This run uses the IHP SG13G2 PDK with a modified .lib file. The gates' delay, capacitance and power values were changed, so the results differ from those of the original IHP SG13G2. The other PDK files (.lef, .gds, wire RC) are unchanged.

$ cat src/rtl/fetch_pkg.sv
// Shared types and constants for the instruction-fetch controller.
package fetch_pkg;

    localparam logic [31:0] NOP_INSTR        = 32'h0000_0013;
    localparam logic [31:0] RESET_PC_DEFAULT = 32'h0000_0000;

    typedef enum logic [2:0] {
        StBoot,
        StFetch,
        StWait,
        StSkid,
        StDrain
    } state_t;

    typedef enum logic [1:0] {
        SelSeq,
        SelJump,
        SelBranch
    } pc_sel_t;

endpackage

$ cat src/rtl/fetch_pc_sel.sv
// Priority next-PC selector: branch over jump over sequential, targets word aligned.
module fetch_pc_sel
    import fetch_pkg::*;
(
    input  logic [31:0] pc,
    input  logic        branch_taken,
    input  logic [31:0] branch_target,
    input  logic        jump,
    input  logic [31:0] jump_target,
    output logic        redirect,
    output logic [31:0] next_pc
);

    pc_sel_t sel;

    always_comb begin
        if (branch_taken) begin
            sel = SelBranch;
        end else if (jump) begin
            sel = SelJump;
        end else begin
            sel = SelSeq;
        end

        case (sel)
            SelBranch: next_pc = {branch_target[31:2], 2'b00};
            SelJump:   next_pc = {jump_target[31:2], 2'b00};
            default:   next_pc = pc + 32'd4;
        endcase

        redirect = (sel != SelSeq);
    end

endmodule

$ cat src/rtl/fetch_ctrl.sv
// Instruction-fetch sequencer: owns the PC, handshakes with imem, stalls, skids and flushes.
module fetch_ctrl
    import fetch_pkg::*;
#(
    parameter logic [31:0] RESET_PC = RESET_PC_DEFAULT,
    parameter logic [31:0] NOP      = NOP_INSTR
) (
    input  logic        clk,
    input  logic        reset,
    input  logic        hazard,
    input  logic        branch_taken,
    input  logic [31:0] branch_target,
    input  logic        jump,
    input  logic [31:0] jump_target,
    output logic        imem_req,
    output logic [31:0] imem_addr,
    input  logic        imem_ready,
    input  logic [31:0] imem_rdata,
    output logic        if_valid,
    output logic [31:0] if_instr,
    output logic [31:0] if_pc4,
    output logic        flush
);

    state_t      state;
    logic [31:0] pc;
    logic [31:0] addr_hold;
    logic [31:0] skid_instr;
    logic [31:0] skid_pc4;
    logic [31:0] next_pc;
    logic        redirect_sel;
    logic        redirect;

    fetch_pc_sel u_pc_sel (
        .pc            (pc),
        .branch_taken  (branch_taken),
        .branch_target (branch_target),
        .jump          (jump),
        .jump_target   (jump_target),
        .redirect      (redirect_sel),
        .next_pc       (next_pc)
    );

    // Redirects are ignored while still booting.
    assign redirect = redirect_sel && (state != StBoot);
    assign flush    = redirect;

    always_comb begin
        imem_req  = 1'b0;
        imem_addr = pc;
        case (state)
            StFetch: imem_req = !hazard;
            StWait, StDrain: begin
                imem_req  = 1'b1;
                imem_addr = addr_hold;
            end
            default: ;
        endcase
    end

    always_ff @(posedge clk or posedge reset) begin
        if (reset) begin
            state      <= StBoot;
            pc         <= RESET_PC;
            addr_hold  <= RESET_PC;
            skid_instr <= NOP;
            skid_pc4   <= 32'h0;
            if_valid   <= 1'b0;
            if_instr   <= NOP;
            if_pc4     <= 32'h0;
        end else if (redirect) begin
            pc       <= next_pc;
            if_valid <= 1'b0;
            if_instr <= NOP;
            case (state)
                StFetch: begin
                    // An unanswered request must be drained at its original address.
                    addr_hold <= pc;
                    state     <= (!hazard && !imem_ready) ? StDrain : StFetch;
                end
                StWait, StDrain: state <= imem_ready ? StFetch : StDrain;
                default:         state <= StFetch;
            endcase
        end else begin
            // Without a redirect next_pc is pc + 4.
            case (state)
                StBoot: state <= StFetch;
                StFetch: begin
                    if (!hazard) begin
                        if (imem_ready) begin
                            if_valid <= 1'b1;
                            if_instr <= imem_rdata;
                            if_pc4   <= next_pc;
                            pc       <= next_pc;
                        end else begin
                            addr_hold <= pc;
                            state     <= StWait;
                        end
                    end
                end
                StWait: begin
                    if (imem_ready) begin
                        pc <= next_pc;
                        if (hazard) begin
                            skid_instr <= imem_rdata;
                            skid_pc4   <= next_pc;
                            state      <= StSkid;
                        end else begin
                            if_valid <= 1'b1;
                            if_instr <= imem_rdata;
                            if_pc4   <= next_pc;
                            state    <= StFetch;
                        end
                    end
                end
                StSkid: begin
                    if (!hazard) begin
                        if_valid <= 1'b1;
                        if_instr <= skid_instr;
                        if_pc4   <= skid_pc4;
                        state    <= StFetch;
                    end
                end
                StDrain: begin
                    if (imem_ready) begin
                        state <= StFetch;
                    end
                end
                default: state <= StBoot;
            endcase
        end
    end

endmodule
$ cat config.mk
export PLATFORM = ihp-sg13g2
export DESIGN_NAME = fetch_ctrl
export DESIGN_NICKNAME = d
export VERILOG_FILES = /design/src/rtl/fetch_pkg.sv /design/src/rtl/fetch_pc_sel.sv /design/src/rtl/fetch_ctrl.sv
export SDC_FILE = /design/constraint.sdc
export NUM_CORES = 1
export LEC_CHECK = 0
export BUFFER_PORTS_ARGS = -buffer_cell sg13g2_buf_2
export CAP_MARGIN = 20
export CORE_UTILIZATION = 38
export CTS_BUF_LIST = sg13g2_buf_4
export DETAILED_ROUTE_END_ITERATION = 6
export HOLD_SLACK_MARGIN = 0.1
export LIB_FILES = /design/modified/sg13g2_stdcell_typ_1p20V_25C.lib
export MAX_ROUTING_LAYER = Metal4
export PLACE_DENSITY_LB_ADDON = 0.3
export SLEW_MARGIN = 20
export SYNTH_ARGS = -nofsm -noshare
export SYNTH_HDL_FRONTEND = slang
export SYNTH_SLANG_ARGS = --single-unit
export TNS_END_PERCENT = 5
$ cat constraint.sdc
create_clock -name clk -period 4.1 [get_ports clk]
set_input_delay 0.205 -clock clk [delete_from_list [all_inputs] [get_ports clk]]
set_output_delay 0.205 -clock clk [all_outputs]
set_load 0.02 [all_outputs]
$ cat ihp-sg13g2_excerpts/config.mk
# From ihp-sg13g2/config.mk (excerpt)
# A value set with ?= is a default, which the design's own settings replace.
export DONT_USE_CELLS += \
sg13g2_lgcp_1 \
sg13g2_sighold \
sg13g2_slgcp_1 \
sg13g2_dfrbp_2
export IO_PLACER_V ?= Metal2
export IO_PLACER_H ?= Metal3
export MIN_ROUTING_LAYER    ?= Metal2
export MAX_ROUTING_LAYER    ?= Metal5
$ cat ihp-sg13g2_excerpts/tech.lef
# From ihp-sg13g2/lef/sg13g2_tech.lef (excerpt)
LAYER Metal2
  TYPE ROUTING ;
  DIRECTION VERTICAL ;
  PITCH 0.48 ;
  WIDTH 0.20 ;
END Metal2
LAYER Metal3
  TYPE ROUTING ;
  DIRECTION HORIZONTAL ;
  PITCH 0.42 ;
  WIDTH 0.20 ;
END Metal3
LAYER Metal4
  TYPE ROUTING ;
  DIRECTION VERTICAL ;
  PITCH 0.48 ;
  WIDTH 0.20 ;
END Metal4
LAYER Metal5
  TYPE ROUTING ;
  DIRECTION HORIZONTAL ;
  PITCH 0.42 ;
  WIDTH 0.20 ;
END Metal5
# From ihp-sg13g2/lef/sg13g2_stdcell.lef (excerpt)
SITE CoreSite
  CLASS CORE ;
  SIZE 0.48 BY 3.78 ;
END CoreSite
$ cat ihp-sg13g2_excerpts/setRC.tcl
# From ihp-sg13g2/setRC.tcl (excerpt)
# Resistance in kohm and capacitance in pF, per um of wire. Final timing uses extracted values instead.
set_layer_rc -layer Metal2 -resistance 2.53519E-03 -capacitance 1.69121E-04
set_layer_rc -layer Metal3 -resistance 1.54329E-03 -capacitance 1.82832E-04
set_layer_rc -layer Metal4 -resistance 6.31424E-04 -capacitance 1.66454E-04
set_layer_rc -layer Metal5 -resistance 6.84051E-04 -capacitance 8.57431E-05
set_wire_rc -signal -resistance 2.07259E-03 -capacitance 1.73072E-04
set_wire_rc -clock -resistance 2.48603E-03 -capacitance 1.44812E-04
$ cat ihp-sg13g2_excerpts/modified/cells.lib
/* modified .lib (not the original values) */
/* An excerpt, not the whole library; the values are the modified ones that the flow read. It holds,
   for a selection of cell families, the type with the most instances after synthesis of run 1. It
   also covers part of the worst setup path after layout of run 1. Some of that path's arcs have
   their delay table, with only the index points near the path's slews and loads. Of an arc's
   conditions, only those that set its delay on the path are kept. Further tables are examples, with
   their first few index points only. Everything else is left out. */
/* /design/modified/sg13g2_stdcell_typ_1p20V_25C.lib (modified) */
library (sg13g2_stdcell_typ_1p20V_25C) {
  delay_model : table_lookup;
  capacitive_load_unit (1,pf);
  leakage_power_unit : "1pW";
  time_unit : "1ns";
  voltage_unit : "1V";
  nom_voltage : 1.2;
  power_lut_template (POWER_7x7ds1) {
    variable_1 : input_transition_time;
    variable_2 : total_output_net_capacitance;
  }
  lu_table_template (TIMING_DELAY_7x7ds1) {
    variable_1 : input_net_transition;
    variable_2 : total_output_net_capacitance;
  }
  power_lut_template (passive_POWER_7x1ds1) {
    variable_1 : input_transition_time;
  }
  cell (sg13g2_a21oi_1) {
    area : 9.072;
    pin (Y) {
      direction : "output";
      function : "!((A1*A2)+B1)";
      max_capacitance : 0.3;
      timing () {
        related_pin : "A1";
        timing_sense : negative_unate;
        timing_type : combinational;
        cell_rise (TIMING_DELAY_7x7ds1) {
          index_1 ("0.0186, 0.0966, 0.174, 0.3294");
          index_2 ("0.0234, 0.039");
          values ( \
            "0.176916, 0.266049", \
            "0.20905, 0.298603", \
            "0.236067, 0.326759", \
            "0.283713, 0.380355" \
          );
        }
      }
    }
    pin (A1) {
      direction : "input";
      capacitance : 0.00370712;
    }
    pin (A2) {
      direction : "input";
      capacitance : 0.00375087;
    }
    pin (B1) {
      direction : "input";
      capacitance : 0.0035403;
    }
  }
  cell (sg13g2_a22oi_1) {
    area : 10.8486;
    cell_leakage_power : 220.795;
    pin (Y) {
      direction : "output";
      function : "!((A1*A2)+(B1*B2))";
      max_capacitance : 0.3;
    }
    pin (A1) {
      direction : "input";
      capacitance : 0.00381744;
    }
    pin (A2) {
      direction : "input";
      capacitance : 0.0038077;
    }
    pin (B1) {
      direction : "input";
      capacitance : 0.00373658;
    }
    pin (B2) {
      direction : "input";
      capacitance : 0.00370893;
    }
  }
  cell (sg13g2_and3_1) {
    area : 12.7008;
    cell_leakage_power : 243.459;
    pin (X) {
      direction : "output";
      function : "(A*B*C)";
      max_capacitance : 0.3;
      timing () {
        related_pin : "A";
        timing_sense : positive_unate;
        timing_type : combinational;
        cell_rise (TIMING_DELAY_7x7ds1) {
          index_1 ("0.0186, 0.0966, 0.174");
          index_2 ("0.001, 0.0234, 0.039");
          values ( \
            "0.105183, 0.193644, 0.245081", \
            "0.142389, 0.231447, 0.283221", \
            "0.169473, 0.260327, 0.312127" \
          );
        }
      }
    }
    pin (A) {
      direction : "input";
      capacitance : 0.00294144;
    }
    pin (B) {
      direction : "input";
      capacitance : 0.00291672;
    }
    pin (C) {
      direction : "input";
      capacitance : 0.00292608;
    }
  }
  cell (sg13g2_buf_1) {
    area : 7.2576;
    cell_leakage_power : 175.404;
    pin (X) {
      direction : "output";
      function : "A";
      max_capacitance : 0.3;
      timing () {
        related_pin : "A";
        timing_sense : positive_unate;
        timing_type : combinational;
        cell_fall (TIMING_DELAY_7x7ds1) {
          index_1 ("0.0186, 0.0966");
          index_2 ("0.0234, 0.039");
          values ( \
            "0.0895495, 0.118502", \
            "0.117973, 0.146981" \
          );
        }
      }
    }
    pin (A) {
      direction : "input";
      capacitance : 0.00210495;
    }
  }
  cell (sg13g2_buf_2) {
    area : 9.072;
    pin (X) {
      direction : "output";
      function : "A";
      max_capacitance : 0.6;
      timing () {
        related_pin : "A";
        timing_sense : positive_unate;
        timing_type : combinational;
        cell_rise (TIMING_DELAY_7x7ds1) {
          index_1 ("0.0186, 0.0966, 0.174");
          index_2 ("0.001, 0.0468, 0.078");
          values ( \
            "0.0465367, 0.104748, 0.141073", \
            "0.077612, 0.13672, 0.173005", \
            "0.0977184, 0.158056, 0.194397" \
          );
        }
      }
    }
    pin (A) {
      direction : "input";
      capacitance : 0.00243591;
    }
  }
  cell (sg13g2_dfrbpq_1) {
    area : 48.9888;
    cell_leakage_power : 638.145;
    pin (Q) {
      direction : "output";
      function : "IQ";
      max_capacitance : 0.3;
      timing () {
        related_pin : "CLK";
        timing_sense : non_unate;
        timing_type : rising_edge;
        cell_fall (TIMING_DELAY_7x7ds1) {
          index_1 ("0.0186, 0.0966, 0.174");
          index_2 ("0.001, 0.0234");
          values ( \
            "0.175885, 0.238395", \
            "0.218759, 0.281412", \
            "0.247582, 0.310202" \
          );
        }
      }
    }
    pin (CLK) {
      direction : "input";
      capacitance : 0.00265889;
      internal_power () {
        rise_power (passive_POWER_7x1ds1) {
          index_1 ("0.0186, 0.0966");
          values ( \
            "0.00916884, 0.00884821" \
          );
        }
      }
    }
    pin (D) {
      direction : "input";
      capacitance : 0.00136284;
    }
    pin (RESET_B) {
      direction : "input";
      capacitance : 0.00488319;
    }
    ff (IQ,IQN) {
      clear : "RESET_B'";
      clocked_on : "CLK";
      next_state : "D";
    }
  }
  cell (sg13g2_inv_1) {
    area : 5.4432;
    cell_leakage_power : 141.127;
    pin (Y) {
      direction : "output";
      function : "!(A)";
      max_capacitance : 0.3;
      timing () {
        related_pin : "A";
        timing_sense : negative_unate;
        timing_type : combinational;
        cell_rise (TIMING_DELAY_7x7ds1) {
          index_1 ("0.0186, 0.0966");
          index_2 ("0.001, 0.0234, 0.039");
          values ( \
            "0.0228268, 0.0942356, 0.142232", \
            "0.0442151, 0.141391, 0.1913" \
          );
        }
      }
    }
    pin (A) {
      direction : "input";
      capacitance : 0.00275275;
    }
  }
  cell (sg13g2_mux2_1) {
    area : 18.144;
    cell_leakage_power : 352.265;
    pin (X) {
      direction : "output";
      function : "(!S*A0)+(S*A1)";
      max_capacitance : 0.3;
      timing () {
        related_pin : "A0";
        timing_sense : positive_unate;
        timing_type : combinational;
        cell_rise (TIMING_DELAY_7x7ds1) {
          index_1 ("0.0186, 0.0966");
          index_2 ("0.001, 0.0234");
          values ( \
            "0.0832059, 0.157582", \
            "0.120608, 0.195335" \
          );
        }
      }
      internal_power () {
        related_pin : "S";
        rise_power (POWER_7x7ds1) {
          index_1 ("0.0186, 0.0966, 0.174");
          index_2 ("0.001, 0.0234, 0.039");
          values ( \
            "0.00816909, 0.00851163, 0.00853638", \
            "0.00808689, 0.00841206, 0.00846462", \
            "0.00805881, 0.00832026, 0.0083757" \
          );
        }
      }
    }
    pin (A0) {
      direction : "input";
      capacitance : 0.00228005;
    }
    pin (A1) {
      direction : "input";
      capacitance : 0.00236538;
    }
    pin (S) {
      direction : "input";
      capacitance : 0.00414125;
    }
  }
  cell (sg13g2_nand2_1) {
    area : 7.2576;
    cell_leakage_power : 100.745;
    pin (Y) {
      direction : "output";
      function : "!(A*B)";
      max_capacitance : 0.3;
    }
    pin (A) {
      direction : "input";
      capacitance : 0.00236646;
    }
    pin (B) {
      direction : "input";
      capacitance : 0.00244206;
    }
  }
  cell (sg13g2_nand2b_1) {
    area : 9.072;
    pin (Y) {
      direction : "output";
      function : "!(!A_N*B)";
      max_capacitance : 0.3;
      timing () {
        related_pin : "A_N";
        timing_sense : positive_unate;
        timing_type : combinational;
        cell_fall (TIMING_DELAY_7x7ds1) {
          index_1 ("0.0186, 0.0966, 0.174");
          index_2 ("0.001, 0.0234");
          values ( \
            "0.0720478, 0.182489", \
            "0.109087, 0.22021", \
            "0.132066, 0.243531" \
          );
        }
      }
    }
    pin (A_N) {
      direction : "input";
      capacitance : 0.00183859;
    }
    pin (B) {
      direction : "input";
      capacitance : 0.0024808;
    }
  }
  cell (sg13g2_nor2_1) {
    area : 7.2576;
    cell_leakage_power : 119.41;
    pin (Y) {
      direction : "output";
      function : "!(A+B)";
      max_capacitance : 0.3;
      timing () {
        related_pin : "A";
        timing_sense : negative_unate;
        timing_type : combinational;
        cell_rise (TIMING_DELAY_7x7ds1) {
          index_1 ("0.0186, 0.0966, 0.174");
          index_2 ("0.001, 0.0234");
          values ( \
            "0.059566, 0.245542", \
            "0.0931671, 0.289737", \
            "0.111425, 0.328298" \
          );
        }
      }
    }
    pin (A) {
      direction : "input";
      capacitance : 0.0035576;
    }
    pin (B) {
      direction : "input";
      capacitance : 0.0034153;
    }
  }
  cell (sg13g2_o21ai_1) {
    area : 9.072;
    cell_leakage_power : 272.276;
    pin (Y) {
      direction : "output";
      function : "!((A1+A2)*B1)";
      max_capacitance : 0.3;
      timing () {
        related_pin : "B1";
        timing_sense : negative_unate;
        timing_type : combinational;
        when : "(!A1 * A2)";
        cell_rise (TIMING_DELAY_7x7ds1) {
          index_1 ("0.0186, 0.0966");
          index_2 ("0.001, 0.0234, 0.039");
          values ( \
            "0.0235902, 0.0934767, 0.140536", \
            "0.0449928, 0.13253, 0.180613" \
          );
        }
      }
      internal_power () {
        related_pin : "B1";
        rise_power (POWER_7x7ds1) {
          index_1 ("0.0186, 0.0966, 0.174");
          index_2 ("0.001, 0.0234");
          values ( \
            "0.00170888, 0.00222709", \
            "0.00155412, 0.00198893", \
            "0.00170374, 0.00184296" \
          );
        }
      }
    }
    pin (A1) {
      direction : "input";
      capacitance : 0.00340527;
    }
    pin (A2) {
      direction : "input";
      capacitance : 0.00337401;
    }
    pin (B1) {
      direction : "input";
      capacitance : 0.00324173;
    }
  }
  cell (sg13g2_or2_1) {
    area : 9.072;
    cell_leakage_power : 302.174;
    pin (X) {
      direction : "output";
      function : "(A+B)";
      max_capacitance : 0.3;
      timing () {
        related_pin : "A";
        timing_sense : positive_unate;
        timing_type : combinational;
        cell_rise (TIMING_DELAY_7x7ds1) {
          index_1 ("0.0186, 0.0966");
          index_2 ("0.001, 0.0234, 0.039");
          values ( \
            "0.045657, 0.0990962, 0.134277", \
            "0.0757596, 0.129623, 0.164846" \
          );
        }
      }
    }
    pin (A) {
      direction : "input";
      capacitance : 0.00229594;
    }
    pin (B) {
      direction : "input";
      capacitance : 0.00213632;
    }
  }
  cell (sg13g2_xnor2_1) {
    area : 14.5152;
    cell_leakage_power : 372.005;
    pin (Y) {
      direction : "output";
      function : "!(A^B)";
      max_capacitance : 0.3;
      timing () {
        related_pin : "A";
        timing_sense : non_unate;
        timing_type : combinational;
        cell_rise (TIMING_DELAY_7x7ds1) {
          index_1 ("0.0186, 0.0966");
          index_2 ("0.001, 0.0234, 0.039");
          values ( \
            "0.0815942, 0.279622, 0.414521", \
            "0.122907, 0.327875, 0.463319" \
          );
        }
      }
    }
    pin (A) {
      direction : "input";
      capacitance : 0.00528448;
    }
    pin (B) {
      direction : "input";
      capacitance : 0.00478301;
    }
  }
}
Results with the modified .lib:
After elaboration in Yosys (flattened, before gate mapping)
Cells that the tools add are included.
Cells by class
  add/sub/neg operators: 1
  multiply operators: 0
  divide/modulo/power cells: 0
  magnitude comparators: 0
  equal/unequal tests: 20
  shift operators: 0
  mux-type cells: 44
  bitwise gates (word level): 1
  reduce and logical (&&, ||, !) cells: 18
Operators by type and width (count)
  $mux W32: 20
  $pmux W32 S3: 2
  $pmux W32 S2: 2
  $add A32 B3 Y32 const B: 1
  $mux W3: 8
  $ne A3 B3 Y1 const B: 7
  $pmux W3 S5: 1
  $ne A2 B2 Y1 const B: 5
  $reduce_bool A3 Y1: 3
  $reduce_and A4 Y1: 2
  $reduce_and A7 Y1: 1
  $eq A3 B2 Y1 const B: 2
  $mux W1: 6
  $pmux W3 S2: 1
  $reduce_and A6 Y1: 1
  $reduce_and A5 Y1: 1
  $mux W2: 2
  $ne A2 B1 Y1 const B: 2
  $reduce_bool A4 Y1: 1
  $eq A3 B1 Y1 const B: 1
  $eq A3 B3 Y1 const B: 1
  $logic_not A3 Y1: 1
  $pmux W1 S3: 1
  $reduce_and A3 Y1: 1
  9 further kinds: 11
Storage, ports and cells
  register bits after elaboration: 196
  bits in latches: 0
  memory bits (writable): 0
  bits in read-only memories: 0
  bits of input ports: 102
  output and inout port bits: 99
  word-level logic and storage cells: 92
  memories: 0

Longest topological paths before layout
Gate-level depths: netlist of run 1.
  depth after elaboration: 8
  depth in mapped cells: 9
  depth with buffers taken out: 5

By module
A second synthesis of run 1 with hierarchy kept.
Unflattened totals
  cell total of the unflattened synthesis: 830
  area total of the unflattened synthesis: 17802.3 um^2
Modules (own cells, without submodules)
  fetch_ctrl: times used 1, cells each 642, area an instance 15839.7 um^2, seq. area each 9601.8 um^2
  fetch_pc_sel: times used 1, cells each 188, area an instance 1962.6 um^2, seq. area each 0.0 um^2

Worst setup path before layout of run 1
Ideal clock, no wire load.
  kind: flip-flop to flip-flop
  from: register pc[14]
  to: register if_pc4[30]
  library setup time: 0.157 ns
  arrival: 1.422 ns
  slack: 2.521 ns
  stages on the path, launching flop included: 8
  buffers on the path: 2
  period minus slack after synthesis: 1.579 ns
  cells stage by stage: dfrbpq_1 buf_16 nand4_1 buf_4 nor4_2 and3_1 mux2_1 a221oi_1
Between the ends
  word-level cells in the longest chain between the ends: 5
  elaborated cells between the ends (all ways): 7
Ends and longest elaborated chain
  start, declared: line fetch_ctrl.sv:26  | logic [31:0] pc;
  start signal, assigned: line fetch_ctrl.sv:72  | pc <= next_pc;
  start signal, assigned: line fetch_ctrl.sv:94  | pc <= next_pc;
  start signal, assigned: line fetch_ctrl.sv:103  | pc <= next_pc;
  $add A32 B3 Y32 (*): line fetch_pc_sel.sv:28  | default: next_pc = pc + 32'd4;
  $pmux W32 S2 (*): line fetch_pc_sel.sv:25  | case (sel)
  $mux W32, on equally long branches: line fetch_ctrl.sv:104, fetch_ctrl.sv:90
  $mux W32, on equally long branches: line fetch_ctrl.sv:102, fetch_ctrl.sv:89
  $pmux W32 S3 (*): line fetch_ctrl.sv:86  | case (state)
  end signal, assigned: line fetch_ctrl.sv:93  | if_pc4 <= next_pc;
  end signal, assigned: line fetch_ctrl.sv:111  | if_pc4 <= next_pc;
  end signal, assigned: line fetch_ctrl.sv:120  | if_pc4 <= skid_pc4;
  end, declared: line fetch_ctrl.sv:21  | output logic [31:0] if_pc4,
Mark *: on every way between the ends. The rest lies on a longest branch, timed or not. The select of a mux whose other input is x is not followed.
A chain may end at the register's enable or synchronous reset.

Worst setup path in the final report of run 1
  from: register state[2]
  to: output port imem_addr[26]
Between the ends
  word-level cells in the longest chain between the ends: 3
  elaborated cells between the ends (all ways): 4
Ends and longest elaborated chain
  start, declared: line fetch_ctrl.sv:25  | state_t state;
  start signal, assigned: line fetch_ctrl.sv:63  | state <= StBoot;
  start signal, assigned: line fetch_ctrl.sv:79  | state <= (!hazard && !imem_ready) ? StDrain : StFetch;
  start signal, assigned: line fetch_ctrl.sv:81  | StWait, StDrain: state <= imem_ready ? StFetch : StDrain;
  $eq A3 B2 Y1 / $eq A3 B3 Y1 (equally long branches): line fetch_ctrl.sv:51  | case (state)
  $reduce_or A2 Y1 (*): line fetch_ctrl.sv:51
  $mux W32 (*): line fetch_ctrl.sv:51
  end, declared: line fetch_ctrl.sv:16  | output logic [31:0] imem_addr,
Mark *: on every way between the ends. The rest lies on a longest branch, timed or not.

The excerpt's cells in the synthesized netlist of run 1
Cells by type
  dfrbpq_1: count 196, area 9601.8 um^2
  mux2_1: count 110, area 1995.8 um^2
  o21ai_1: count 109, area 988.8 um^2
  nand2_1: count 104, area 754.8 um^2
  buf_1: count 84, area 609.6 um^2
  inv_1: count 80, area 435.5 um^2
  a22oi_1: count 52, area 564.1 um^2
  a21oi_1: count 48, area 435.5 um^2
  nor2_1: count 36, area 261.3 um^2
  and3_1: count 16, area 203.2 um^2
  xnor2_1: count 9, area 130.6 um^2
  buf_2: count 9, area 81.6 um^2
  nand2b_1: count 6, area 54.4 um^2
  or2_1: count 5, area 45.4 um^2
  other types (18): count 148, area 1752.7 um^2
  all cells: count 1012, area 17915.2 um^2

Worst setup path after layout of run 1, arc by arc
Loads are pin plus wire capacitance. Wire resistance can move a delay away from a plain table lookup.
Start of the path
  kind: flip-flop to output port
  clock arrival at the launching flip-flop: 0.3077 ns
Arc by arc
  dfrbpq_1: timing arc CLK -> Q, edge in and out rise -> fall, input wire delay 0.0000 ns, input transition 0.0363 ns, fanout 5, output load 0.0180 pF, arc delay 0.2331 ns
  buf_1: timing arc A -> X, edge in and out fall -> fall, input wire delay 0.0002 ns, input transition 0.0720 ns, fanout 8, output load 0.0324 pF, arc delay 0.1253 ns
  nand2b_1: timing arc A_N -> Y, edge in and out fall -> fall, input wire delay 0.0003 ns, input transition 0.0880 ns, fanout 3, output load 0.0124 pF, arc delay 0.1614 ns
  a21oi_1: timing arc A1 -> Y, edge in and out fall -> rise, input wire delay 0.0001 ns, input transition 0.1018 ns, fanout 5, output load 0.0341 pF, arc delay 0.2722 ns
  buf_1: timing arc A -> X, edge in and out rise -> rise, input wire delay 0.0004 ns, input transition 0.2971 ns, fanout 5, output load 0.0363 pF, arc delay 0.1919 ns
  buf_1: timing arc A -> X, edge in and out rise -> rise, input wire delay 0.0005 ns, input transition 0.1281 ns, fanout 7, output load 0.0452 pF, arc delay 0.1806 ns
  buf_1: timing arc A -> X, edge in and out rise -> rise, input wire delay 0.0019 ns, input transition 0.1570 ns, fanout 6, output load 0.0279 pF, arc delay 0.1481 ns
  buf_1: timing arc A -> X, edge in and out rise -> rise, input wire delay 0.0004 ns, input transition 0.0998 ns, fanout 8, output load 0.0381 pF, arc delay 0.1583 ns
  buf_1: timing arc A -> X, edge in and out rise -> rise, input wire delay 0.0008 ns, input transition 0.1333 ns, fanout 7, output load 0.0283 pF, arc delay 0.1436 ns
  nand2_1: timing arc B -> Y, edge in and out rise -> fall, input wire delay 0.0001 ns, input transition 0.1010 ns, fanout 1, output load 0.0039 pF, arc delay 0.0856 ns
  o21ai_1: timing arc B1 -> Y, edge in and out fall -> rise, input wire delay 0.0000 ns, input transition 0.0488 ns, fanout 1, output load 0.0057 pF, arc delay 0.0479 ns
  buf_2: timing arc A -> X, edge in and out rise -> rise, input wire delay 0.0001 ns, input transition 0.0864 ns, fanout 1, output load 0.0224 pF, arc delay 0.1010 ns
At the end point
  arrival: 2.1618 ns
  data required time: 3.8950 ns
  slack: 1.7332 ns

Results with the modified .lib:
==> flow_summary_export.csv, run 1 <==
group,metric,value,unit
outcome,status,"finished, violations left",
outcome,violations,"fanout limit",
worst_setup_path,r2r_start,"pc[3]",
global_routing,grt_pass1_vias,8671,
worst_hold_path,min_from,"jump_target[25]",
clocking,cts_root_buf,"buf_4",
worst_setup_path,cp-start-kind,"flop",
worst_setup_path,cp.required,3.89,ns
place,gp_congestion,0.682,
clocking,clock_path_buffers,3,
synthesis,synth_cells,1012,
synthesis,synth_top_area_frac,0.536,
timing,drv_fanout,1,
finish,fin_cells,1323,
timing,layout_min_cycle_time,2.37,ns
timing,drv_slew,0,
routing,first_pass_iters,4,
timing,finalCritPeriodShare,0.577,
routing,wirelength,40.5,mm
synthesis,ys_seq_area_frac,0.536,
synthesis,syn_nets,1114,
floorplanning,taps,0,
job,cap_viol_max_count,0,
synthesis,synth_cell_types,32,
timing,max_freq,423,MHz
routing,vias_per_cell,6.23,
finish,diodes,0,
floorplanning,fp.dieW,252,um
synthesis,syn_avg_cell_area,17.7,sq um
synthesis,ys_ff_latch,196,
worst_setup_path,critPathCaptureType,"output pin",
clocking,clk_latency,0.32,ns
finish,drive_gt1_frac,0.187,
floorplanning,start_util,0.384,
worst_setup_path,critPathKind,"flop to output pin",
routing,dr.first_iter.drc_count,506,
synthesis,yosys-top-cells-count,"196 x dfrbpq_1, 110 x mux2_1, 109 x o21ai_1",
routing,wl_per_cell,30.6,um
clocking,clkTransAtPathRegs,0.04,ns
timing,tightest_slew,0.689,ns
timing,relSlewSlack,0.725,
worst_hold_path,hold_path_class,"input port to flop",
global_routing,grt_usage,0.115,
floorplanning,die_h,252,um
clocking,numCtsBuffers,49,
clocking,clock-sinks,196,
global_routing,grt_pass1_wl,61.7,mm
place,dpl.cell_count,1236,
place,io_buffer_count,196,
synthesis,yosysMostFrequentCell,"dfrbpq_1",
routing,vias,8248,
timing,hold_viol_final,0,
synthesis,yosysTopAreaCell,"dfrbpq_1",
worst_setup_path,cp_max_fo,8,
floorplanning,ios,201,
finish,final_nets,1423,
worst_setup_path,cp_data_arrival_time,2.16,ns
global_routing,antenna_found_initial,0,
synthesis,synth_area_leaders,"dfrbpq_1 54%, mux2_1 11%, o21ai_1 5.5%",
timing,tns,0,ns
timing,hold_ws,0.132,ns
floorplanning,core_area,46600,sq um
pwr,ir_worst_vdd,6.44,mV
finish,stdcell_area,21100,sq um
pwr,leakage,4120,nW
global_routing,grt_start_max_net_pins,17,
global_routing,overflow,0,
synthesis,synth_flop_cell,"dfrbpq_1",
pwr,power_density,216,nW/um^2
floorplanning,dieArea,63600,sq um
floorplanning,rows,57,
clocking,h-tree-depth,5,
routing,drc,0,
place,dp_hpwl,31.7,mm
synthesis,synth_area,17900,sq um
timing,setup_viol,0,
synthesis,yosys_warnings,1,
finish,post-route-util,0.452,
worst_setup_path,critPathLaunch,"state[2]",
timing,rsz0062_at_grt,"no",
timing,clock_skew,0.0119,ns
routing,antenna_left,0,
clocking,cts_tree,"built",
finish,area_growth,17.7,%
place,placed_cell_area,19800,sq um
==> worst paths after layout <==
path	end	slack, ns	cells after the start
hold reg to reg	addr_hold[28]	0.31	2
min in group asynchronous	if_instr[4]	0.33	3
setup reg to reg	if_pc4[16]	1.86	6
hold / removal	pc[25]	0.13	3
setup / recovery	imem_addr[26]	1.73	11
max in group asynchronous	pc[16]	2.94	7
==> metrics by stage <==
stage	power [mW]	setup slack, ns
final	4.55	1.73
after detailed placement	3.46	1.80
after CTS	4.58	1.70
after global placement	3.44	1.87
after global routing	4.75	1.46
after floorplan	3.11	0.0361
==> where the power goes <==
| group | internal (mW) | switching [mW] |
|---|---|---|
| logic | 0.408 | 0.472 |
| registers | 2.45 | 0.121 |
| clock network | 0.644 | 0.449 |
| total | 3.50 | 1.04 |
==> cell families after synthesis <==
family	share of synthesized area
mux	0.111
compound gates	0.142
simple gates	0.131
flops	0.536
buf+inv	0.0697
xor+xnor	0.00972
==> state kept, by name (all words and copies together) (netlist names) <==
signal,flops
skid_pc4,32
state,3
skid_instr,32
addr_hold,32
if_valid,1
if_pc4,32
pc,32
if_instr,32
==> worst max-delay path, stage by stage (launching register included) <==
cell	delay, ns
dfrbpq_1	0.23
buf_1	0.13
nand2b_1	0.16
a21oi_1	0.27
buf_1	0.19
buf_1	0.18
buf_1	0.15
buf_1	0.16
buf_1	0.14
nand2_1	0.09
o21ai_1	0.05
buf_2	0.10
==> placed cells by master (no fill, tap or decap), drive strengths merged, types with 3 or more instances in the layout <==
cell	synthesis	final
o21ai	109	109
a221oi	28	28
or2	5	5
xnor2	9	9
and2	10	10
nor2	36	36
dlygate4sd3	0	34
nand4	13	13
a21o	12	12
xor2	3	3
mux2	110	110
nand3	15	15
dfrbpq	196	196
buf	98	371
inv	80	84
nand2b	6	6
nor3	34	34
nor4	8	8
a22oi	52	52
and3	16	16
a21oi	48	48
nor2b	8	8
nand2	104	104
nand3b	3	3
and4	7	7
==> area by class of cell <==
type	instances	area (sq um)
clock buffer	49	711
clock inverter	4	21.8
fill	2766	25600
inverter	80	435
multi-input combinational	638	7070
sequential	196	9600
timing repair buffer	356	3250
==> what timing repair did <==
action | 4_1_cts | 5_1_grt
hold buffers | 34 | 0
setup buffers | 0 | 0
hold endpoints to repair | 34 | 0
resized for setup | 0 | 0
==> per-layer routing <==
metal | share of wire | up-vias | wire [um] | global-route usage
Metal1 | - | 4298 | - | -
Metal2 | 0.53 | 3848 | 21400 | 0.201
Metal3 | 0.46 | 102 | 18500 | 0.136
Metal4 | 0.014 | 0 | 572 | 0.000203
Metal5 | 0 | - | 0 | -
Power figures use the tool's default switching activity.
==> run 2: changes to the inputs <==
ABC_AREA = 1   (was default)
clock period = 2 ns   (was 4.1 ns; I/O delays follow)
Results with the modified .lib:
==> run 2 against run 1 <==
The run ends with fanout limit, setup timing unresolved. Synthesized area fell by 0.80%. Sequential power rose to 2.6 times the previous value. Count of clock-buffer cells in the layout did not move. Clock skew barely moved. Non-clock buffer count rose by 78. Synthesized cell count rose by 20%. Die area fell by 0.69%. Sequential cell count did not move. Worst hold slack improved by 0.011 ns. Via count rose by 12%. Core utilization rose by 2.5 points. Cell count rose by 23%.
==> flow_summary_export.csv, run 2 <==
group,metric,value,unit
timing,hold_ws,0.143,ns
timing,drv_fanout,1,
clocking,clock_path_buffers,3,
timing,max_freq,416,MHz
synthesis,syn_avg_cell_area,14.6,sq um
timing,drv_slew,0,
global_routing,grt_start_max_net_pins,17,
place,gp_congestion,0.618,
synthesis,synth_cells,1217,
finish,nFillCells,2807,
floorplanning,start_util,0.389,
global_routing,grt_pass1_vias,9433,
timing,layout_setup_ws,-0.405,ns
global_routing,overflow,0,
worst_setup_path,critPathTopFamily,"simple AND/OR/NAND/NOR gates",
timing,finalCritPeriodShare,1.20,
synthesis,ys_ff_latch,196,
worst_hold_path,hold_path_class,"input port to asynchronous set/reset pin",
finish,diodes,0,
pwr,intPower,9.74,mW
synthesis,yosysMostFrequentCell,"nand2_1",
worst_setup_path,critPathCaptureType,"flop",
worst_setup_path,crit-reg2reg-capture,"if_pc4[30]",
timing,relSlewSlack,0.855,
pwr,ir_worst_vdd,14.4,mV
clocking,cts_root_buf,"buf_4",
routing,antenna_left,0,
synthesis,yosysTopAreaCell,"dfrbpq_1",
synthesis,yosys-top-cells-count,"355 x nand2_1, 262 x o21ai_1, 196 x dfrbpq_1",
routing,wl_metal3,17.6,mm
clocking,clk_latency,0.32,ns
routing,wl_metal4,876,um
floorplanning,ios,201,
finish,final_cell_mix,"349 x nand2_1, 262 x o21ai_1, 224 x buf_2",
finish,final_common_cell,"nand2_1",
worst_setup_path,cp-start-kind,"flop",
finish,post-route-util,0.477,
pwr,switchingPower,4.33,mW
global_routing,grt_pass1_wl,62.7,mm
synthesis,syn_nets,1319,
synthesis,yosys_warnings,1,
place,dp_slack,-0.398,ns
place,io_buffer_count,196,
synthesis,synth_flop_cell,"dfrbpq_1",
outcome,violations,"fanout limit, setup timing",
worst_setup_path,crit_buf_inv,16,
floorplanning,dieArea,63100,sq um
worst_setup_path,r2r_start,"pc[2]",
timing,layout_min_cycle_time,2.40,ns
synthesis,ys_seq_area_frac,0.540,
floorplanning,taps,0,
clocking,clock-sinks,196,
floorplanning,die_h,251,um
timing,setup_viol,44,
pwr,seqPwrFrac,0.471,
worst_setup_path,r2r_slack,-0.40,ns
global_routing,antenna_found_initial,0,
worst_setup_path,slowest_stage,"dfrbpq_1",
floorplanning,rows,56,
timing,clock_skew,0.0115,ns
finish,area_growth,22.7,%
global_routing,use_metal4,0.00144,
finish,final_nets,1726,
timing,tightest_slew,0.363,ns
pwr,clock_power_share,0.160,
worst_setup_path,slowest_delay,0.20,ns
worst_setup_path,r2r_cells,29,
clocking,clkTransAtPathRegs,0.04,ns
routing,wl_per_cell,25.3,um
clocking,cts_tree,"built",
clocking,h-tree-depth,5,
worst_setup_path,critPathKind,"flop to flop",
routing,dr.first_iter.drc_count,493,
timing,hold_viol_final,0,
synthesis,synth_area,17800,sq um
routing,wirelength,41.1,mm
routing,first_pass_iters,4,
routing,wl_metal2,22.7,mm
floorplanning,fp.dieW,251,um
finish,drive_gt1_frac,0.187,
worst_setup_path,cp.required,2.16,ns
pwr,leakage,3800,nW
routing,vias_per_cell,5.68,
timing,rsz0062_at_grt,"yes",
synthesis,synth_cell_types,25,
worst_setup_path,cp_max_fo,4,
global_routing,grt_use_metal2,0.214,
job,cap_viol_max_count,0,
worst_setup_path,cp_data_arrival_time,2.57,ns
routing,drc,0,
clocking,numCtsBuffers,49,
floorplanning,core_area,45700,sq um
place,dp_hpwl,32.5,mm
synthesis,synth_area_leaders,"dfrbpq_1 54%, nand2_1 14%, o21ai_1 13%",
global_routing,use_metal3,0.133,
pwr,p_comb_frac,0.369,
global_routing,grt_usage,0.117,
pwr,p_sw_frac,0.308,
routing,vias,9233,
pwr,power_density,645,nW/um^2
outcome,status,"finished, violations left",
synthesis,synth_top_area_frac,0.540,
global_routing,busiest_layer,"Metal2",
==> run 2: cell count changes in the layout (fill, tap and decap cells not counted), moves of 28 or more <==
| cell | change |
|---|---|
| nand2_1 | +245 |
| o21ai_1 | +153 |
| mux2_1 | -97 |
| inv_1 | +73 |
| a22oi_1 | -52 |
| nand3_1 | +47 |
| buf_1 | +45 |
| nor3_1 | -32 |
| buf_2 | +28 |
==> run 2: area by class of cell <==
type,count,area (sq um),share of cell area
sequential,196,9600,0.440
multi-input combinational,779,6610,0.303
timing repair buffer,434,3920,0.180
inverter,164,938,0.0430
clock buffer,49,711,0.0326
clock inverter,4,21.8,0.000999
==> run 2: power groups by stage <==
stage	clock network, mW	logic [mW]	registers, mW
after global routing	2.47	5.76	6.73
after floorplan	0	2.78	6.82
after detailed placement	0	5.13	6.67
after CTS	2.29	5.24	6.63
final	2.26	5.19	6.62
after global placement	0	5.08	6.65
==> run 2: how the worst max path moves through the flow <==
stage,from,end,slack (ns),cells after the start
detailed placement,pc[3],skid_pc4[27],-0.40,25
finish,pc[2],if_pc4[30],-0.40,29
CTS,pc[3],if_pc4[30],-0.38,29
global placement,pc[4],skid_pc4[28],-0.35,25
global route,pc[3],if_pc4[28],-0.64,28
floorplan,pc[4],if_pc4[30],-0.19,29
==> run 2: worst min-delay path: stages <==
cell and delay, ns:
buf_2 0.05, inv_4 0.06, buf_1 0.11
==> run 2: cells by family (layout without fill, tap and decap cells) <==
| group | count (synthesis) | in the layout | share of synthesized area |
|---|---|---|---|
| AND/OR/NAND/NOR | 470 | 470 | 0.204 |
| AO/OA/AOI/OAI | 296 | 296 | 0.153 |
| buffers and inverters | 242 | 651 | 0.0902 |
| flip-flops | 196 | 196 | 0.540 |
| multiplexers | 13 | 13 | 0.0133 |
==> run 2: per-stage QoR <==
step / cells / instance area [sq um] / TNS [ns] / total power [mW]
2_1_floorplan: 1217 / 17800 / -2.25 / 9.60
3_3_place_gp: 1534 / 20400 / -8.37 / 11.7
3_5_place_dp: 1534 / 20400 / -11.06 / 11.8
4_1_cts: 1624 / 21800 / -9.58 / 14.2
5_1_grt: 1626 / 21800 / -19.43 / 15.0
6_report: 1626 / 21800 / -9.83 / 14.1
==> run 2: timing repair <==
action,CTS,global route
pin swaps,2,3
setup endpoints to repair,44,95
setup buffers,3,2
hold endpoints to repair,66,0
resized for setup,8,9
hold buffers,34,0
==> run 2: metal layers <==
metal / vias up / share of wire
Metal1: 4859 / -
Metal2: 4233 / 0.55
Metal3: 141 / 0.43
Metal4: 0 / 0.021
Metal5: - / 0
==> run 3: changes to the inputs <==
CORE_MARGIN = 25   (was default)
GPL_TIMING_DRIVEN = 0   (was default)
PLACE_DENSITY = 0.71   (was default)
PLACE_DENSITY_LB_ADDON = default   (was 0.3)
Results with the modified .lib:
==> run 3 against run 2 <==
The flow still finishes with violations (fanout limit, setup timing). Largest cell class unchanged. First-iteration DRC count up 25%. Sequential power about the same. Critical path depth unchanged. Clock skew down 0.0011 ns. Worst setup slack worse by 0.12 ns. Critical endpoint unchanged. Register-to-register slack worse by 0.12 ns. Cell count down 0.37%. Worst hold slack better by 0.00072 ns. Highest routed layer unchanged. Sequential cell count unchanged. Cell area up 0.68%.
==> flow_summary_export.csv, run 3 (synthesized netlist as in run 2, its figures left out) <==
group,metric,value,unit
outcome,status,"finished, violations left",
outcome,violations,"fanout limit, setup timing",
floorplanning,ios,201,
clocking,cts_root_buf,"buf_4",
finish,drive_gt1_frac,0.196,
worst_setup_path,slowest_delay,0.22,ns
worst_setup_path,cp_data_arrival_time,2.69,ns
routing,antenna_left,0,
worst_hold_path,hold_path_class,"input port to flop",
finish,area_growth,23.5,%
finish,final_nets,1720,
worst_setup_path,crit-reg2reg-capture,"if_pc4[30]",
worst_setup_path,r2r_start,"pc[4]",
global_routing,busiest_layer,"Metal2",
clocking,h-tree-depth,5,
global_routing,use_metal3,0.147,
finish,final_common_cell,"nand2_1",
routing,wl_metal3,22.1,mm
worst_setup_path,slowest_stage,"dfrbpq_2",
floorplanning,start_util,0.390,
floorplanning,dieArea,70900,sq um
floorplanning,taps,0,
global_routing,grt_usage,0.127,
clocking,numCtsBuffers,49,
floorplanning,die_h,266,um
worst_setup_path,cp-start-kind,"flop",
timing,setup_viol,44,
timing,max_freq,396,MHz
timing,finalCritPeriodShare,1.26,
global_routing,antenna_found_initial,0,
routing,wl_per_cell,30.9,um
job,cap_viol_max_count,0,
timing,hold_viol_final,0,
clocking,clkTransAtPathRegs,0.04,ns
clocking,clock-sinks,196,
worst_setup_path,critPathCaptureType,"flop",
place,dp_hpwl,40.2,mm
worst_setup_path,cp_max_fo,3,
timing,hold_ws,0.143,ns
finish,diodes,0,
timing,tightest_slew,0.603,ns
global_routing,overflow,0,
timing,drv_fanout,1,
routing,wl_metal4,2.05,mm
finish,final_cell_mix,"347 x nand2_1, 262 x o21ai_1, 207 x buf_2",
worst_setup_path,crit_buf_inv,16,
worst_hold_path,holdPathStages,5,
timing,clock_skew,0.0104,ns
place,io_buffer_count,195,
worst_setup_path,critPathLaunch,"pc[4]",
pwr,ir_worst_vdd,21.7,mV
timing,relSlewSlack,0.760,
routing,wirelength,50.1,mm
clocking,cts_tree,"built",
floorplanning,rows,56,
place,placed_cell_area,20300,sq um
worst_hold_path,min_from,"branch_target[9]",
pwr,leakage,3770,nW
worst_setup_path,critPathTopFamily,"simple AND/OR/NAND/NOR gates",
worst_setup_path,cp.required,2.16,ns
worst_setup_path,r2r_slack,-0.53,ns
worst_setup_path,r2r_cells,29,
worst_setup_path,path_common_cell,"buf_4",
timing,layout_min_cycle_time,2.53,ns
finish,seq_area,9610,sq um
routing,vias_per_cell,5.95,
pwr,power_density,665,nW/um^2
routing,first_pass_iters,4,
floorplanning,core_area,45600,sq um
worst_hold_path,whs_endpoint,"pc[9]",
global_routing,grt_pass1_wl,73.1,mm
routing,vias,9635,
global_routing,grt_pass1_vias,9923,
global_routing,use_metal4,0.00332,
global_routing,grt_use_metal2,0.226,
routing,dr.first_iter.drc_count,615,
finish,multi_input_area,6630,sq um
global_routing,grt_start_max_net_pins,17,
routing,drc,0,
finish,nFillCells,2763,
routing,wl_metal2,25.9,mm
finish,stdcell_area,22000,sq um
timing,rsz0062_at_grt,"yes",
timing,drv_slew,0,
worst_setup_path,critPathKind,"flop to flop",
place,gp_congestion,0.666,
timing,layout_setup_ws,-0.526,ns
clocking,clock_path_buffers,3,
clocking,clk_latency,0.32,ns
floorplanning,fp.dieW,266,um
==> run 3: what timing repair did <==
| item | 4_1_cts | 5_1_grt |
|---|---|---|
| pin swaps | 7 | 9 |
| setup buffers | 20 | 5 |
| gates resized for setup | 33 | 32 |
| hold buffers | 34 | 0 |
| hold endpoints to repair | 66 | 0 |
| endpoints found under the setup margin | 116 | 126 |
==> run 3: final cells by class <==
cell class | count | area share
repair buffers | 350 | 0.151
plain buffers | 78 | 0.0327
clock inverters | 4 | 0.000992
clock buffers | 49 | 0.0324
multi-input cells | 779 | 0.302
flip-flops and latches | 196 | 0.438
inverters | 164 | 0.0433
==> run 3: layer usage <==
metal	part of all wire	vias up
Metal1	-	4859
Metal4	0.041	0
Metal3	0.44	269
Metal5	0	-
Metal2	0.52	4507
==> run 3: stage by stage <==
step | util | cells | TNS [ns] | total power, mW | setup slack (ns)
floorplan | - | 1217 | -2.25 | 9.60 | -0.190
global placement | 0.428 | 1412 | -30.88 | 11.6 | -0.566
detailed placement | 0.444 | 1510 | -45.80 | 12.0 | -0.655
CTS | 0.477 | 1617 | -13.50 | 14.5 | -0.477
global route | 0.481 | 1620 | -22.17 | 15.4 | -0.681
finish | 0.481 | 1620 | -15.10 | 14.6 | -0.526
==> run 3: worst reg2reg max path, delay by kind of cell (launching register included) <==
family / cells / stage delay [ns]
flops: 1 / 0.22
compound gates: 2 / 0.21
buf+inv: 16 / 0.91
simple gates: 11 / 1.03
==> run 3: worst max path at each step <==
stage / end / slack, ns / depth (start not counted)
floorplan: if_pc4[30] / -0.19 / 29
global placement: if_pc4[24] / -0.57 / 25
detailed placement: if_pc4[24] / -0.66 / 25
CTS: if_pc4[30] / -0.48 / 29
global route: if_pc4[30] / -0.68 / 29
finish: if_pc4[30] / -0.53 / 29
==> run 3: where the power goes <==
part           total, mW  switching (mW)  internal (mW)
clock               2.27           0.945           1.32
combinational       5.73            3.31           2.41
sequential          6.62           0.421           6.19
total               14.6            4.68           9.93
